[src/rtl/align_pkg.sv]
// Shared widths, types and shift-distance helper for the BFP alignment stage.
// Optional sticky-bit jamming is enabled with the ALIGN_STICKY_EN macro.
package align_pkg;

  localparam int EXP_W = 5;
  localparam int PP_W  = 5;
  localparam int OUT_W = 16;
  localparam int G     = OUT_W - PP_W;
  // Enough bits to encode a shift of exactly OUT_W (full saturation).
  localparam int SH_W  = $clog2(OUT_W + 1);

  typedef logic [EXP_W-1:0]       exp_t;
  typedef logic signed [PP_W-1:0] pp_t;
  typedef logic [OUT_W-1:0]       aligned_t;

  // Clamp the distance so that anything at or beyond OUT_W shifts out every bit.
  function automatic logic [SH_W-1:0] sat_shift(input exp_t d);
    if (32'(d) >= OUT_W) return SH_W'(OUT_W);
    return SH_W'(d);
  endfunction

endpackage

[src/rtl/align_barrel_shifter.sv]
// Combinational log-barrel arithmetic right shifter (stages 1/2/4/8/16).
// With ALIGN_STICKY_EN defined it also reports the OR of all bits shifted out.
module align_barrel_shifter
  import align_pkg::*;
(
  input  aligned_t data_i,
  input  exp_t     dist_i,
  output aligned_t data_o,
  output logic     sat_o,
  output logic     sticky_o
);

  logic [SH_W-1:0] amt;
  aligned_t        stage [SH_W+1];

  assign amt      = sat_shift(dist_i);
  assign sat_o    = 32'(dist_i) >= OUT_W;
  assign stage[0] = data_i;

`ifdef ALIGN_STICKY_EN
  logic [SH_W-1:0] lost;
`endif

  generate
    for (genvar gi = 0; gi < SH_W; gi++) begin : g_stage
      localparam int S = 1 << gi;
      assign stage[gi+1] = amt[gi] ? aligned_t'($signed(stage[gi]) >>> S) : stage[gi];
`ifdef ALIGN_STICKY_EN
      // Bits falling off the bottom of this stage; the stages together cover all of them.
      localparam aligned_t MASK = (S >= OUT_W) ? {OUT_W{1'b1}} : aligned_t'((32'd1 << S) - 32'd1);
      assign lost[gi] = amt[gi] & (|(stage[gi] & MASK));
`endif
    end
  endgenerate

  assign data_o = stage[SH_W];

`ifdef ALIGN_STICKY_EN
  assign sticky_o = |lost;
`else
  assign sticky_o = 1'b0;
`endif

endmodule

[src/rtl/alignment.sv]
// Exponent-alignment stage: registered arithmetic right shift by (exp_max - exp).
// Optional sticky jamming into bit 0 via ALIGN_STICKY_EN; ports identical in both builds.
module alignment
  import align_pkg::*;
(
  input  logic     clk,
  input  logic     rst,
  input  logic     in_valid,
  input  exp_t     exp,
  input  exp_t     exp_max,
  input  pp_t      signed_pp,
  output logic     out_valid,
  output aligned_t aligned_pp,
  output logic     exp_err
);

  logic [EXP_W:0] d_full;
  aligned_t       w;
  aligned_t       shifted;
  logic           sat;
  logic           sticky;
  aligned_t       result_d, result_q;
  logic           err_d, err_q;
  logic           valid_q;

  assign d_full = {1'b0, exp_max} - {1'b0, exp};
  assign w      = {signed_pp, {G{1'b0}}};

  align_barrel_shifter u_shifter (
    .data_i   (w),
    .dist_i   (d_full[EXP_W-1:0]),
    .data_o   (shifted),
    .sat_o    (sat),
    .sticky_o (sticky)
  );

  always_comb begin
    result_d = '0;
    err_d    = 1'b0;
    // A borrow out of the subtraction means exp > exp_max.
    if (d_full[EXP_W]) begin
      err_d = 1'b1;
    end else begin
      result_d    = sat ? {OUT_W{w[OUT_W-1]}} : shifted;
      result_d[0] = result_d[0] | sticky;
    end
  end

  always_ff @(posedge clk) begin
    if (rst) begin
      valid_q  <= 1'b0;
      result_q <= '0;
      err_q    <= 1'b0;
    end else begin
      valid_q <= in_valid;
      if (in_valid) begin
        result_q <= result_d;
        err_q    <= err_d;
      end
    end
  end

  assign out_valid  = valid_q;
  assign aligned_pp = result_q;
  assign exp_err    = err_q;

endmodule

[config.mk]
export PLATFORM = asap7
export DESIGN_NAME = alignment
export DESIGN_NICKNAME = d
export VERILOG_FILES = /design/src/rtl/align_pkg.sv /design/src/rtl/align_barrel_shifter.sv /design/src/rtl/alignment.sv
export SDC_FILE = /design/constraint.sdc
export NUM_CORES = 1
export LEC_CHECK = 0
export BUFFER_PORTS_ARGS = -buffer_cell BUFx2_ASAP7_75t_R
export CAP_MARGIN = 30
export CORE_AREA = 0.5 0.5 14 10.2
export CORNER = TC
export DETAILED_ROUTE_END_ITERATION = 10
export DIE_AREA = 0 0 14.5 10.7
export PLACE_DENSITY = 0.5
export REMOVE_ABC_BUFFERS = 1
export SYNTH_ARGS = -nofsm -noshare
export SYNTH_HDL_FRONTEND = slang
export SYNTH_HIERARCHICAL = 1
export SYNTH_MINIMUM_KEEP_SIZE = 0
export SYNTH_SLANG_ARGS = --single-unit
[constraint.sdc]
# times in ps, capacitances in fF
create_clock -name clk -period 1150 [get_ports clk]
set_input_delay 172.5 -clock clk [delete_from_list [all_inputs] [get_ports clk]]
set_output_delay 172.5 -clock clk [all_outputs]
set_load 1 [all_outputs]
# Word-level counts from Yosys, hierarchy flattened
# Index checks and enable logic that the tools add are counted.
word_totals:
  register_bits: 18
  wordCells: 16
classes:
  order_cmp: 1
  muxes: 11
  addsub: 1
ops:
  columns: ["cell", "n"]
  rows:
  - ["two-way mux 15 bit", 6]
  - ["two-way mux 16 bit", 1]
  - ["two-way mux 5 bit", 2]
  - ["subtractor 5 x 5 -> 6 bit", 1]
  - [">= comparator 5 bit (second input constant)", 1]
  - ["two-way mux 1 bit", 2]

# Depth between registers and ports, before layout
depth:
  ltp_word: 11
  mapped_depth: 16
  depth_no_buf: 14

# Cells and area by module
# Netlist, hierarchy kept.
by_module_without_submodules:
  columns: ["module", "cells_per_inst", "area_each_um2", "n_inst"]
  rows:
  - ["align_barrel_shifter", 158, 15.819, 1]
  - ["alignment", 130, 15.499, 1]

# Worst setup path before layout
# OpenSTA, ideal clock, no wires.
synth_timing:
  kind: "in2reg"
  from: "input exp[0]"
  to: "register result_q[0] (netlist: aligned_pp[0])"
  arrival_time_ps: 580.7
  path_buffers: 2
  stages: 16
  slack_ps: 562.6
  t_required_ps: 1143.2
  path_cell_list: "INVx1 NOR2x1 FAx1 MAJx2 MAJx3 XNOR2x2 BUFx12f INVx8 NAND2x1 BUFx2 OR4x1 AND3x1 AO32x1 AO21x1 OR3x1 OA211x2"
synth_via:
  elab_chain_cells: 11
synth_rtl:
  columns: ["item", "line_no", "source"]
  rows:
  - ["start: declaration", "alignment.sv:9", "input exp_t exp,"]
  - ["subtractor 5 x 5 -> 6 bit (*)", "alignment.sv:26", "assign d_full = {1'b0, exp_max} - {1'b0, exp};"]
  - ["via d_full[4]", "alignment.sv:17", "logic [EXP_W:0] d_full;"]
  - [">= comparator 5 bit", "align_pkg.sv:18", "if (32'(d) >= OUT_W) return SH_W'(OUT_W);"]
  - ["two-way mux 1 bit", "align_pkg.sv:18", null]
  - ["two-way mux 5 bit (*)", "align_pkg.sv:19", "return SH_W'(d);"]
  - ["two-way mux 15 bit (4 in series)", "align_barrel_shifter.sv:27", "assign stage[gi+1] = amt[gi] ? aligned_t'($signed(stage[gi]) >>> S) : stage[gi];"]
  - ["two-way mux 15 bit (*)", "align_barrel_shifter.sv:27", null]
  - ["via shifted[0]", "alignment.sv:19", "aligned_t shifted;"]
  - ["two-way mux 15 bit (*)", "alignment.sv:44", "result_d = sat ? {OUT_W{w[OUT_W-1]}} : shifted;"]
  - ["two-way mux 16 bit (*)", "alignment.sv:41", "if (d_full[EXP_W]) begin"]
  - ["end signal: assignment", "alignment.sv:57", "result_q <= result_d;"]
  - ["end: declaration", "alignment.sv:22", "aligned_t result_d, result_q;"]
# The timed path passes the listed nets; every way through them passes the cells marked *.
# A chain may end at the register's enable or synchronous reset.

# Worst setup path in the final report
# Ends and elaborated chain as after synthesis.

==> out/qor.yml <==
outcome:
  status: "finished clean"
clock_tree:
  cts.path.max_buffers: 2
  clock-root-buffer: "BUFx4"
  postCtsSetupBuffers: 0
  cts_tree: "done"
  ctsResizeCount: 0
  htree_levels: 1
  cts.clk_slew.worst_paths_ps: 21
  cts_buffers: 3
  insertion_delay_ps: 51
  hold_buffers: 0
  numClockSinks: 18
sta:
  whs_ps: 70.74
  final.min_clock_period_ps: 606.9
  hold_viol: 0
  drv_slew: 0
  fin_crit_sh_pct: 52.78
  setup_violations: 0
  tightest_slew_ps: 107.6
  fin_ws_ps: 543.1
  max_freq_mhz: 1648
  rsz0062_at_grt: "false"
  relSlewSlack_pct: 66.36
  tns_ps: 0
  skew_ps: 0
route:
  num_vias: 2750
  m3_length_um: 290
  totalWireLength_um: 701
  m2_length_um: 320
  viasPerCell: 6.740
  drc: 0
  ant_nets: 0
  wl_m4_um: 78
  wire_per_inst_um: 1.718
  initialDrtViolationCount: 112
  dr.pass1.iters: 4
power:
  total_power_uw: 94.71
  power.switching_uw: 37.25
  combPwrFrac_pct: 62.6
  p_clk_share_pct: 12.8
  power.share.switching_pct: 39.33
  internal_power_uw: 57.43
  ir_worst_vdd_uv: 493.8
  power_density_nw_per_um2: 2664
  power_leakage_nw: 26.23
  p_seq_share_pct: 24.5
setup_path:
  end_kind: "flop"
  criticalPathCategory: "in2reg"
  cpPeakStageDelay_ps: 62
  crit_arrival_ps: 654
  crit_buf_inv: 3
  required_ps: 1197
  crit_path_max_fanout: 35
  cpLargestDelayFamily: "simple AND/OR/NAND/NOR gates"
  cp-start-kind: "primary input"
  slowest_stage: "XNOR2x2"
  reg2regPathDepth: 2
  cp.depth: 15
  crit_chain: "BUFx2 -> INVx1 -> NOR2x1 -> FAx1 -> MAJx2 -> MAJx3 -> XNOR2x2 -> INVx8 -> NAND2x1 -> OR4x1 -> AND3x1 -> AO32x1 -> AO21x1 -> OR3x1 -> OA211x2"
placed_design:
  dp_slack_ps: 499.4
  hpwl_um: 548
  place_congestion: 0.6074
  io_buffers: 35
die:
  core_um2: 127.1
  die_h_um: 10.70
  num_rows: 35
  dieArea_um2: 155.2
  boundaryPins: 36
  start_util_pct: 24.65
  die_w_um: 14.50
finish:
  final_util_pct: 27.97
  area_growth_pct: 13.50
  drive_above_1_share_pct: 37.87
  diodes: 0
  nNetsFinal: 358
  layout_commonest_cell: "AO21x1"
  nFillCells: 638
  final_cell_mix: "AO21x1, BUFx2, TIELOx1"
logic_synthesis:
  netlist_instances: 288
  avgSynthCellArea_um2: 0.1087
  yosys.area.top_type: "DFFHQNx1"
  synth_top_area_share_pct: 16.76
  synth_cell_types: 38
  ys_warn_count: 33
  ys_seq_area_share_pct: 16.76
  synthFlopType: "DFFHQNx1"
  synth_async_sr_flop_share_pct: 0
  synth.area.top_cells: "DFFHQNx1, AO21x1, OA211x2"
  syn_area_um2: 31.32
  ys_ff_latch: 18
job:
  drv_cap: 0
global_route:
  grt_pass1_vias: 2384
  gr-total-overflow: 0
  grt_pass1_wl_mm: 1.132
  grt_usage_pct: 5.607
  grt_start_max_net_pins: 36
min_path:
  hold_class: "reg2reg"
  whs_path_depth: 2
## power groups by stage
stage / Sequential, mW / Clock (mW) / Combinational, mW
3_3_place_gp: 0.0240 / 0 / 0.0589
6_report: 0.0232 / 0.0122 / 0.0593
4_1_cts: 0.0233 / 0.0125 / 0.0588
2_1_floorplan: 0.0239 / 0 / 0.0487
3_5_place_dp: 0.0240 / 0 / 0.0587
5_1_grt: 0.0234 / 0.0129 / 0.0622
## layer usage
| metal | up-vias | GRT usage, % | part of all wire (%) |
|---|---|---|---|
| M1 | 1105 | - | - |
| M2 | 1433 | 15.15 | 46 |
| M3 | 188 | 9.673 | 41 |
| M4 | 24 | 1.738 | 11 |
| M5 | 0 | 0.6652 | 1.7 |
| M6 | 0 | 0 | 0 |
| M7 | - | 0 | 0 |
## worst min-delay path, stage by stage (launching register included)
cell and delay [ps]:
DFFHQNx1 53, OA21x2 24, OAI22x1 8
## stage by stage
stage,cells,cell area [um^2]
after floorplan,297,30.36
after global routing,408,35.55
after CTS,408,35.55
final,408,35.55
after global placement,404,35.12
after detailed placement,404,35.12
## cells in the mapped netlist (2+ instances only)
cell type,n
BUFx6f,4
AND3x1,14
INVx1,31
BUFx3,3
XNOR2x2,4
MAJx2,2
NAND2x1,19
AND4x1,10
XOR2x2,2
OA31x2,2
OA211x2,22
OR3x1,22
NOR2x1,3
OA21x2,20
BUFx2,13
TIELOx1,2
OR4x1,8
DFFHQNx1,18
AO221x1,7
AO21x1,36
BUFx12f,2
OR2x2,7
AND2x2,18
AO32x1,5
## final timing paths
path / startpoint / end / slack, ps
worst max-delay path: exp[0] / aligned_pp[0] / 543
worst min-delay path: exp_err / exp_err / 71
worst max register to register: aligned_pp[4] / aligned_pp[4] / 1037
worst min register to register: exp_err / exp_err / 71
## cells by family after synthesis
group / share of synthesized area, %
xor+xnor: 3.631
flops: 16.76
other cells: 0.2793
buf+inv: 12.38
simple gates: 29.52
fa+ha+maj: 1.955
compound gates: 35.47
## sequential cells by signal, summed over array words and instances, names as in the netlist
signal and cells:
aligned_pp 16, exp_err 1, out_valid 1
## area by class of cell
cell class	instances	area [um^2]	area share [%]
Clock buffer	4	0.4228	1.190
Inverter	33	1.560	4.389
Multi-Input combinational cell	213	22.10	62.18
Sequential cell	18	5.249	14.77
Tap cell	70	2.041	5.742
Tie cell	33	1.443	4.061
Timing Repair Buffer	37	2.726	7.670
(Power assumes the default switching activity.)
